==> config.mk <==
export PLATFORM = asap7
export DESIGN_NAME = sm_violation_handler
export DESIGN_NICKNAME = d
export VERILOG_FILES = /design/src/rtl/sm_violation_pkg.sv /design/src/rtl/sm_viol_timer.sv /design/src/rtl/sm_violation_handler.sv
export SDC_FILE = /design/constraint.sdc
export NUM_CORES = 1
export LEC_CHECK = 0
export ABC_AREA = 1
export BUFFER_PORTS_ARGS = -buffer_cell BUFx2_ASAP7_75t_R
export CAP_MARGIN = 30
export CORE_ASPECT_RATIO = 0.5
export CORE_UTILIZATION = 57
export CORNER = BC
export CTS_CLUSTER_SIZE = 24
export DETAILED_ROUTE_END_ITERATION = 7
export GPL_TIMING_DRIVEN = 0
export PLACE_DENSITY = 0.95
export SETUP_SLACK_MARGIN = 2.0
export SYNTH_ARGS = -nofsm -noshare
export SYNTH_HDL_FRONTEND = slang
export SYNTH_SLANG_ARGS = --single-unit
export TNS_END_PERCENT = 30
==> constraint.sdc <==
# times in ps, capacitances in fF
create_clock -name mclk -period 380 [get_ports mclk]
set_input_delay 76 -clock mclk [delete_from_list [all_inputs] [get_ports mclk]]
set_output_delay 76 -clock mclk [all_outputs]
set_load 0.5 [all_outputs]
==> src/rtl/sm_violation_pkg.sv <==
// Shared encodings for the SPM violation handler: FSM states and the
// access-kind codes recorded in the first-violation log.
package sm_violation_pkg;

  typedef enum logic [1:0] {
    IDLE   = 2'd0,
    ASSERT = 2'd1,
    HOLD   = 2'd2
  } state_t;

  localparam logic [1:0] KIND_NONE  = 2'b00;
  localparam logic [1:0] KIND_EXEC  = 2'b01;
  localparam logic [1:0] KIND_READ  = 2'b10;
  localparam logic [1:0] KIND_WRITE = 2'b11;

  function automatic logic [1:0] decode_kind(input logic data_en, input logic data_wr);
    if (!data_en) return KIND_EXEC;
    return data_wr ? KIND_WRITE : KIND_READ;
  endfunction

endpackage

==> src/rtl/sm_viol_timer.sv <==
// Loadable down-counter that times the reset pulse and the hold-off window.
// Load takes priority over decrement; the counter never goes below zero.
module sm_viol_timer #(
  parameter int W = 3
) (
  input  logic         mclk,
  input  logic         reset_n,
  input  logic         load,
  input  logic [W-1:0] load_val,
  input  logic         dec,
  output logic         zero
);

  logic [W-1:0] count;

  always_ff @(posedge mclk) begin
    if (!reset_n) begin
      count <= '0;
    end else if (load) begin
      count <= load_val;
    end else if (dec && (count != '0)) begin
      count <= count - 1'b1;
    end
  end

  assign zero = (count == '0);

endmodule

==> src/rtl/sm_violation_handler.sv <==
// Turns a raw SPM violation into a fixed-length PUC pulse plus hold-off window,
// and keeps a sticky first-violation log and a saturating episode counter.
module sm_violation_handler
  import sm_violation_pkg::*;
#(
  parameter int RST_CYCLES = 4,
  parameter int HOLD_OFF   = 2,
  parameter int CNT_W      = 8
) (
  input  logic             mclk,
  input  logic             reset_n,
  input  logic             violation,
  input  logic [15:0]      pc,
  input  logic [15:0]      data_addr,
  input  logic             data_en,
  input  logic             data_wr,
  input  logic             clear_log,
  output logic             reset,
  output logic             log_valid,
  output logic             log_overflow,
  output logic [15:0]      log_pc,
  output logic [15:0]      log_addr,
  output logic [1:0]       log_kind,
  output logic [CNT_W-1:0] viol_count,
  output logic             busy
);

  localparam int MAX_CYC = (RST_CYCLES > HOLD_OFF) ? RST_CYCLES : HOLD_OFF;
  localparam int TW      = $clog2(MAX_CYC + 1);
  localparam logic [TW-1:0]    RST_LOAD  = TW'(RST_CYCLES - 1);
  localparam logic [TW-1:0]    HOLD_LOAD = TW'((HOLD_OFF > 0) ? HOLD_OFF - 1 : 0);
  localparam logic [CNT_W-1:0] CNT_MAX   = '1;

  state_t        state;
  logic          accept;
  logic          t_load;
  logic          t_dec;
  logic          t_zero;
  logic [TW-1:0] t_val;

  // Violations are only accepted from IDLE; ASSERT and HOLD swallow them.
  assign accept = (state == IDLE) && violation;

  always_comb begin
    t_load = 1'b0;
    t_dec  = 1'b0;
    t_val  = RST_LOAD;
    case (state)
      IDLE: t_load = violation;
      ASSERT: begin
        if (t_zero) begin
          t_load = (HOLD_OFF > 0);
          t_val  = HOLD_LOAD;
        end else begin
          t_dec = 1'b1;
        end
      end
      HOLD:    t_dec = !t_zero;
      default: ;
    endcase
  end

  sm_viol_timer #(.W(TW)) u_timer (
    .mclk     (mclk),
    .reset_n  (reset_n),
    .load     (t_load),
    .load_val (t_val),
    .dec      (t_dec),
    .zero     (t_zero)
  );

  always_ff @(posedge mclk) begin
    if (!reset_n) begin
      state <= IDLE;
      reset <= 1'b0;
      busy  <= 1'b0;
    end else begin
      case (state)
        IDLE: begin
          if (violation) begin
            state <= ASSERT;
            reset <= 1'b1;
            busy  <= 1'b1;
          end
        end
        ASSERT: begin
          if (t_zero) begin
            reset <= 1'b0;
            if (HOLD_OFF > 0) begin
              state <= HOLD;
            end else begin
              state <= IDLE;
              busy  <= 1'b0;
            end
          end
        end
        HOLD: begin
          if (t_zero) begin
            state <= IDLE;
            busy  <= 1'b0;
          end
        end
        default: begin
          state <= IDLE;
          reset <= 1'b0;
          busy  <= 1'b0;
        end
      endcase
    end
  end

  // A fresh capture wins over a simultaneous clear_log.
  always_ff @(posedge mclk) begin
    if (!reset_n) begin
      log_valid    <= 1'b0;
      log_overflow <= 1'b0;
      log_pc       <= '0;
      log_addr     <= '0;
      log_kind     <= KIND_NONE;
      viol_count   <= '0;
    end else begin
      if (accept && (!log_valid || clear_log)) begin
        log_valid    <= 1'b1;
        log_overflow <= 1'b0;
        log_pc       <= pc;
        log_addr     <= data_en ? data_addr : 16'h0000;
        log_kind     <= decode_kind(data_en, data_wr);
      end else if (accept) begin
        log_overflow <= 1'b1;
      end else if (clear_log) begin
        log_valid    <= 1'b0;
        log_overflow <= 1'b0;
        log_pc       <= '0;
        log_addr     <= '0;
        log_kind     <= KIND_NONE;
      end
      if (accept && (viol_count != CNT_MAX)) begin
        viol_count <= viol_count + 1'b1;
      end
    end
  end

endmodule

==> impl_metrics.csv, run 1 <==
group,metric,value,unit
synth,yosysUniqueCellTypes,22,
final_layout,fin_cells,428,
power_and_ir_drop,cellPowerDensity,11700,nW/um^2
final_layout,nFillCells,314,
critical_path,cp-end-kind,"primary output",
outcome,outcome,"complete, no violations",
timing,slew_headroom,79.7,%
detailed_routing,detail-route-antenna-nets,0,
detailed_routing,via_count,2614,
cts,postCtsSetupBuffers,0,
timing,fin_crit_sh,53.8,%
power_and_ir_drop,clockPowerShare,23.5,%
synth,syn_inst,299,
cts,clockBufferDepth,2,
floorplanning,fp.dieW,13.3,um
final_layout,nets,425,
timing,fin_worst_skew,2.14,ps
timing,max_freq,4900,MHz
critical_path,crit_fanout,3,
grt,grt_max_degree,16,
floorplanning,initial_core_util,60.2,%
critical_path,crit_type,"reg2out",
hold_path,hold_path_class,"reg2reg",
cts,postCtsHoldBufs,0,
power_and_ir_drop,p_int,362,uW
power_and_ir_drop,swShare,30.7,%
synth,syn_area,36.7,sq um
critical_path,crit_arrival,128,ps
power_and_ir_drop,power_leakage,29.1,nW
synth,syn_nets,337,
timing,slew_violations,0,
final_layout,n_antenna_cell,0,
grt,grt_pass1_wl,1160,um
cts,ctsResizeCount,0,
timing,finalSetupViolCount,0,
synth,yosysWarnings,1,
power_and_ir_drop,p_sw,161,uW
cts,cts_root_buffer,"BUFx4",
floorplanning,io_pins,84,
cts,clkTransAtPathRegs,21,ps
timing,hold_viol,0,
timing,period_minus_slack,204,ps
cts,htree_num_levels,2,
floorplanning,die-area,102,sq um
detailed_routing,wirelength,698,um
timing,rsz0062_at_grt,"false",
detailed_routing,first_iter_violations,21,
detailed_routing,remaining_drc_errors,0,
cts,cts_buffers,5,
synth,syn-mean-instance-area,0.123,sq um
timing,finalSetupTns,0,ps
power_and_ir_drop,ir_drop,7470,uV
placement,port_buffers,81,
detailed_routing,avgViaCountPerCell,6.11,
placement,place_congestion,0.520,
detailed_routing,drt_first_pass_iters,3,
timing,tightest_slew,64.9,ps
power_and_ir_drop,power_frac_seq,46.6,%
floorplanning,chipHeight,7.68,um
grt,grt_use_total,8.72,%
detailed_routing,wl_per_cell,1.63,um
final_layout,syn_to_final_growth,21.8,%
synth,ys_seq_area_share,40.5,%
power_and_ir_drop,power,523,uW
placement,hpwl,566,um
power_and_ir_drop,combPwrFrac,29.8,%
floorplanning,coreArea,60.9,sq um
job,maxCapViolCount,0,
critical_path,startpoint_type,"flip-flop",
final_layout,drive_gt1_share,53.9,%
synth,synth-seq-cells,51,
cts,cts_tree,"done",
grt,grt_overflow,0,
cts,clkSinkCount,51,
critical_path,cp_data_required_time,304,ps
grt,grt_pass1_vias,2809,
cts,clkLatencyLatePin,43,ps
floorplanning,num_rows,20,
placement,dp.cells,420,
==> area by class of cell <==
| class | instances | area [sq um] | area share [%] |
|---|---|---|---|
| buffer | 14 | 1.31 | 2.93 |
| clock buffer | 7 | 0.860 | 1.92 |
| clock inverter | 1 | 0.0729 | 0.163 |
| inverter | 59 | 2.64 | 5.90 |
| multi-input combinational | 175 | 17.9 | 40.0 |
| sequential | 51 | 14.9 | 33.3 |
| tap | 40 | 1.17 | 2.61 |
| timing repair buffer | 81 | 5.90 | 13.2 |
==> Yosys cell counts (all sizes together) <==
cell	instances	share of area [%]
AND2	54	13
AND3	17	4.1
AO21	5	1.2
AOI21	9	2.9
AOI211	1	0.48
AOI221	1	0.56
BUF	14	3.6
DFFHQN	51	41
INV	59	7.2
NAND2	9	2.3
NAND3	6	3.0
NOR2	20	5.6
NOR3	2	0.87
OA21	39	11
OA211	1	0.32
OAI21	8	2.5
XOR2	3	1.3
==> sequential cells by signal, indices dropped and copies added, names as in the netlist <==
signal and flops:
viol_count 8, log_pc 16, busy 1, log_overflow 1, log_kind 2, u_timer.count 3
state 2, reset 1, log_addr 16, log_valid 1
==> power by group through the flow <==
| stage | Combinational (mW) | Clock, mW | Sequential [mW] |
|---|---|---|---|
| floorplan | 0.124 | 0 | 0.251 |
| global placement | 0.153 | 0 | 0.251 |
| detailed placement | 0.156 | 0 | 0.252 |
| CTS | 0.157 | 0.124 | 0.244 |
| global route | 0.163 | 0.130 | 0.245 |
| finish | 0.156 | 0.123 | 0.244 |
==> critical path, stage by stage (launching register included) <==
cell	delay [ps]
DFFHQNx1	48
INVx1	19
BUFx2	17
==> path summary, 6_finish.rpt <==
kind | start | to | slack, ps | cells after the start
min | viol_count[2] | viol_count[2] | 41 | 1
max | viol_count[4] | viol_count[4] | 176 | 2
max reg2reg | state[1] | u_timer.count[0] | 203 | 8
min reg2reg | viol_count[2] | viol_count[2] | 41 | 1
==> placed cells by master (no fill, tap or decap), types with 2 or more instances in the layout <==
| cell type | instances |
|---|---|
| BUFx2 | 91 |
| INVx1 | 57 |
| AND2x2 | 54 |
| DFFHQNx1 | 51 |
| OA21x2 | 39 |
| AND3x1 | 17 |
| NOR2x1 | 15 |
| AOI21x1 | 9 |
| OAI21x1 | 8 |
| NAND2x1 | 8 |
| NOR2x2 | 5 |
| NAND3x1 | 5 |
| AO21x1 | 5 |
| BUFx4 | 5 |
| BUFx6f | 4 |
| INVx3 | 3 |
| XOR2x2 | 3 |
| NOR3x1 | 2 |
==> stage by stage <==
step           setup slack (ps)  hold WS [ps]  cell area (sq um)  util, %
2_1_floorplan               195          38.9               36.7        -
3_3_place_gp                167          40.1               43.8     71.8
3_5_place_dp                165          41.0               43.8     71.8
4_1_cts                     176          41.3               44.7     73.4
5_1_grt                     172          43.1               44.7     73.4
6_report                    176          40.9               44.7     73.4
==> cell families after synthesis <==
| kind of cell | synth area share, % |
|---|---|
| AND/OR/NAND/NOR | 28.6 |
| buffers and inverters | 10.8 |
| AO/OA/AOI/OAI | 18.8 |
| flip-flops | 40.5 |
| XOR/XNOR | 1.31 |
==> metal layers <==
layer / GRT usage, % / wire length (um) / up-vias
M1: - / - / 1091
M2: 16.4 / 252 / 1318
M3: 18.6 / 331 / 137
M4: 2.56 / 46 / 68
M5: 5.30 / 68 / 0
M6: 0 / 0 / 0
M7: 0 / 0 / -
Note: power is estimated with default switching activity, not from simulation.
==> run 2, diff against run 1 <==
Settings changed: ABC_AREA 1 to 0, CORE_UTILIZATION 57 to 52, PLACE_DENSITY 0.95 to 0.93.
Clock period 380 ps to 210 ps, I/O delays scaled along.
==> impl_metrics.csv, run 2 <==
group,metric,value,unit
timing,fin_hold_ws,12.5,ps
detailed_routing,m4_length,58,um
cts,clkSinkCount,51,
timing,fin_worst_skew,2.69,ps
timing,slew_headroom,84.9,%
final_layout,syn_to_final_growth,22.9,%
cts,postCtsHoldBufs,0,
job,maxCapViolCount,0,
final_layout,reg.largest.list,"log_addr x16, log_pc x16, viol_count x8",
floorplanning,chipHeight,7.83,um
cts,cts_tree,"done",
floorplanning,initial_core_util,53.6,%
placement,hpwl,560,um
grt,grt_overflow,0,
power_and_ir_drop,power,839,uW
cts,clkLatencyLatePin,43,ps
timing,hold_viol,0,
floorplanning,num_rows,21,
timing,tightest_slew,48.4,ps
synth,synth_most_common_cell,"INVx1",
power_and_ir_drop,power_leakage,26.5,nW
floorplanning,fp.dieW,13.7,um
detailed_routing,first_iter_violations,41,
final_layout,n_antenna_cell,0,
floorplanning,die-area,107,sq um
timing,max_freq,5650,MHz
placement,port_buffers,82,
final_layout,final_common_cell,"BUFx2",
synth,synthTopCellsByArea,"DFFHQNx1, INVx1, OA21x2, AOI21x1, AND3x1",
hold_path,hold_path_class,"in2reg",
floorplanning,coreArea,65.8,sq um
synth,synth_top_area_share,42.1,%
detailed_routing,wl_per_cell,1.68,um
final_layout,nets,409,
cts,clockBufferDepth,2,
power_and_ir_drop,cellPowerDensity,19300,nW/um^2
grt,grt_pass1_wl,1140,um
cts,htree_num_levels,2,
detailed_routing,avgViaCountPerCell,6.45,
synth,synth-async-reset-ratio,0,%
outcome,outcome,"complete, no violations",
cts,cts_root_buffer,"BUFx4",
synth,yosysUniqueCellTypes,29,
synth,syn_area,35.3,sq um
synth,ys_seq_area_share,42.1,%
detailed_routing,wirelength,697,um
detailed_routing,wl_m3,346,um
timing,rsz0062_at_grt,"false",
timing,finalSetupViolCount,0,
synth,synth_top_flop_cell,"DFFHQNx1",
final_layout,final_cell_area,43.4,sq um
synth,yosysWarnings,1,
power_and_ir_drop,ir_drop,6680,uV
floorplanning,io_pins,84,
timing,slew_violations,0,
timing,fin_crit_sh,84.3,%
critical_path,cp_data_required_time,252,ps
grt,grt_use_total,8.21,%
cts,postCtsSetupBuffers,0,
detailed_routing,via_count,2672,
critical_path,crit_type,"reg2reg",
critical_path,cp-end-kind,"flip-flop",
detailed_routing,remaining_drc_errors,0,
placement,dpl_cell_area,42.5,sq um
synth,syn_inst,282,
critical_path,crit_arrival,219,ps
timing,period_minus_slack,177,ps
critical_path,startpoint_type,"flip-flop",
timing,finalSetupTns,0,ps
placement,place_congestion,0.544,
grt,grt_pass1_vias,2692,
detailed_routing,drt_first_pass_iters,2,
detailed_routing,detail-route-antenna-nets,0,
synth,syn-mean-instance-area,0.125,sq um
critical_path,crit_fanout,10,
synth,synth-seq-cells,51,
synth,yosys-top-cells-count,"INVx1, DFFHQNx1, OA21x2",
cts,cts_buffers,5,
cts,clkTransAtPathRegs,21,ps
synth,syn_nets,320,
cts,ctsResizeCount,0,
grt,grt_max_degree,15,
synth,yosysTopAreaCell,"DFFHQNx1",
final_layout,mostFrequentLayoutCells,"BUFx2, INVx1, DFFHQNx1, OA21x2",
detailed_routing,m2_length,226,um
final_layout,drive_gt1_share,41.4,%
## run 2: cell count changes after synthesis, sizes merged, moves of 8 or more
cell   before  now
AND2       54    4
OR3         0   21
OA21       39   22
NAND2       9   18
OA211       1    9
## run 2: critical path, stage by stage (launching register included)
cell      delay, ps
DFFHQNx1         41
BUFx6f           18
AND3x1           21
BUFx6f           15
AO21x1           16
BUFx6f           17
BUFx12f          17
NOR2x1            8
OA21x2           18
## run 2: layout make-up
type	instances	area, sq um
Multi-Input combinational cell	160	16.3
Inverter	52	2.27
Buffer	19	1.90
Sequential cell	51	14.9
Fill cell	336	22.4
Clock buffer	8	0.889
Tap cell	42	1.22
Timing Repair Buffer	82	5.98
## run 2: report_power, final
part           leakage [nW]  internal, mW  total [mW]  switching [mW]
Clock                 0.696         0.102       0.216           0.115
Sequential             8.33         0.400       0.420          0.0200
Combinational          17.5         0.101       0.203           0.101
Total                  26.5         0.603       0.839           0.236
## run 2: worst paths after layout
kind	from	endpoint	slack, ps	cells after the start
worst min register to register	log_pc[0]	log_pc[0]	45	2
worst max register to register	state[0]	log_addr[10]	33	8
worst min-delay path	pc[3]	log_pc[3]	12	3
worst max-delay path	state[0]	log_addr[10]	33	8
## run 2: cell families (layout without fill, tap and decap cells)
logic type / count (synthesis) / after routing / synth area share (%)
flip-flops: 51 / 51 / 42.1
AO/OA/AOI/OAI: 61 / 61 / 19.3
AND/OR/NAND/NOR: 97 / 97 / 25.8
buffers and inverters: 71 / 161 / 11.8
XOR/XNOR: 2 / 2 / 0.909
## run 2: per-layer routing
layer	track usage [%]	part of all wire, %
M2	16.3	32
M3	16.9	50
M4	2.31	8.3
M5	4.84	9.3
M6	0	0
M7	0	0
## run 2: stage by stage
step	util [%]	setup slack, ps	cells
after floorplan	-	41.4	282
after global placement	64.6	27.7	406
after detailed placement	64.6	24.8	406
after CTS	65.9	34.8	414
after global routing	65.9	29.7	414
final	65.9	33.0	414
==> run 3, diff against run 2 <==
Clock period 210 ps to 180 ps, I/O delays scaled along.
==> impl_metrics.csv, run 3 (synthesis gave the netlist of run 2 again) <==
group,metric,value,unit
final_layout,syn_to_final_growth,25.3,%
floorplanning,io_pins,84,
placement,place_congestion,0.544,
critical_path,crit_arrival,217,ps
outcome,outcome,"complete, no violations",
floorplanning,die-area,107,sq um
critical_path,startpoint_type,"flip-flop",
final_layout,drive_gt1_share,42.8,%
final_layout,nets,418,
placement,hpwl,560,um
timing,fin_crit_sh,97.2,%
critical_path,critPathMostFrequentCell,"BUFx3",
detailed_routing,first_iter_violations,43,
detailed_routing,drt_first_pass_iters,4,
power_and_ir_drop,power_frac_seq,49.4,%
critical_path,regToRegSetupSlack,5,ps
power_and_ir_drop,p_int,714,uW
cts,htree_num_levels,2,
critical_path,crit_path_start,"state[0]",
power_and_ir_drop,power_leakage,27.4,nW
power_and_ir_drop,ir_drop,8200,uV
floorplanning,num_rows,21,
timing,hold_viol,0,
timing,fin_worst_skew,2.57,ps
hold_path,hold_path_class,"in2reg",
hold_path,worstHoldEndpoint,"log_pc[3]",
grt,grt_pass1_wl,1140,um
timing,rsz0062_at_grt,"false",
detailed_routing,remaining_drc_errors,0,
timing,max_freq,5710,MHz
critical_path,slowest_stage,"DFFHQNx1",
cts,clockBufferDepth,2,
critical_path,r2r_start,"state[0]",
final_layout,final_common_cell,"BUFx2",
power_and_ir_drop,p_sw,279,uW
cts,cts_root_buffer,"BUFx4",
grt,grt_use_total,8.21,%
timing,tightest_slew,48.5,ps
floorplanning,chipHeight,7.83,um
cts,cts_tree,"done",
critical_path,crit_chain,"BUFx6f, NAND3x2, NOR2x1, BUFx3, BUFx3, NAND2x1, AOI21x1",
grt,grt_overflow,0,
power_and_ir_drop,cellPowerDensity,22500,nW/um^2
final_layout,mostFrequentLayoutCells,"BUFx2, INVx1, DFFHQNx1, OA21x2",
timing,slew_violations,0,
detailed_routing,wl_per_cell,1.69,um
detailed_routing,wirelength,716,um
timing,fin_hold_ws,6.28,ps
power_and_ir_drop,combPwrFrac,25.2,%
power_and_ir_drop,clockPowerShare,25.4,%
timing,slew_headroom,84.8,%
floorplanning,initial_core_util,53.6,%
timing,finalSetupViolCount,0,
final_layout,n_antenna_cell,0,
floorplanning,coreArea,65.8,sq um
detailed_routing,avgViaCountPerCell,6.46,
floorplanning,fp.dieW,13.7,um
cts,ctsResizeCount,0,
cts,cts_buffers,5,
power_and_ir_drop,swShare,28.1,%
critical_path,r2r-end,"log_pc[1]",
placement,port_buffers,82,
critical_path,crit_type,"reg2reg",
hold_path,holdPathStages,3,
final_layout,reg.largest.list,"log_addr x16, log_pc x16, viol_count x8",
job,maxCapViolCount,0,
grt,grt_pass1_vias,2692,
cts,clkSinkCount,51,
timing,period_minus_slack,175,ps
critical_path,critPathMaxStageDelay,43,ps
critical_path,worst-r2r-cell-count,7,
critical_path,cp-end-kind,"flip-flop",
power_and_ir_drop,power,994,uW
cts,postCtsHoldBufs,0,
critical_path,cp_data_required_time,222,ps
timing,finalSetupTns,0,ps
cts,clkLatencyLatePin,43,ps
grt,grt_max_degree,15,
detailed_routing,via_count,2733,
hold_path,hp-start,"pc[3]",
detailed_routing,detail-route-antenna-nets,0,
critical_path,crit_fanout,10,
cts,clkTransAtPathRegs,20,ps
==> run 3: power by group through the flow <==
stage          clock (mW)  combinational [mW]  sequential, mW
2_1_floorplan           0               0.177           0.504
3_3_place_gp            0               0.233           0.506
3_5_place_dp            0               0.237           0.507
4_1_cts             0.254               0.237           0.490
5_1_grt             0.265               0.261           0.492
6_report            0.253               0.251           0.490
==> run 3: worst max-delay path by stage <==
stage / to / slack (ps) / cells past startpoint
2_1_floorplan: log_addr[10] / 11 / 8
3_3_place_gp: log_pc[2] / 4 / 7
3_5_place_dp: log_pc[1] / 0.8 / 7
4_1_cts: log_addr[10] / 5 / 8
5_1_grt: log_pc[11] / 0.7 / 7
6_report: log_pc[1] / 5 / 7
==> run 3: routing by layer <==
metal	part of all wire [%]	wire length, um	track usage (%)
M2	32	227	16.3
M3	50	361	16.9
M4	8.8	63	2.31
M5	8.8	63	4.84
M6	0	0	0
M7	0	0	0
==> run 3: area by class of cell <==
class	instances	area, sq um
Sequential cell	51	14.9
Clock buffer	8	0.889
Tap cell	42	1.22
Multi-Input combinational cell	160	16.3
Fill cell	323	21.6
Timing Repair Buffer	91	6.81
Buffer	19	1.90
Inverter	52	2.27
==> run 3: critical path: cells and delay by family (launching register included) <==
family | cells | cell delay [ps]
buffers and inverters | 3 | 66
DFF | 1 | 43
and+or+nand+nor | 3 | 51
AOI/OAI and AO/OA | 1 | 9
==> run 3: metrics by stage <==
| step | cell area (sq um) | setup WS [ps] | util [%] | cells |
|---|---|---|---|---|
| 2_1_floorplan | 35.3 | 11.4 | - | 282 |
| 5_1_grt | 44.2 | 0.676 | 67.2 | 423 |
| 3_5_place_dp | 42.5 | 0.779 | 64.6 | 406 |
| 4_1_cts | 43.4 | 4.84 | 65.9 | 414 |
| 6_report | 44.2 | 4.97 | 67.2 | 423 |
| 3_3_place_gp | 42.5 | 3.72 | 64.6 | 406 |
==> run 3: what timing repair did <==
action / CTS / global route
endpoints found under the hold margin: 0 / 0
endpoints found under the setup margin: 0 / 11
setup buffers: 0 / 8
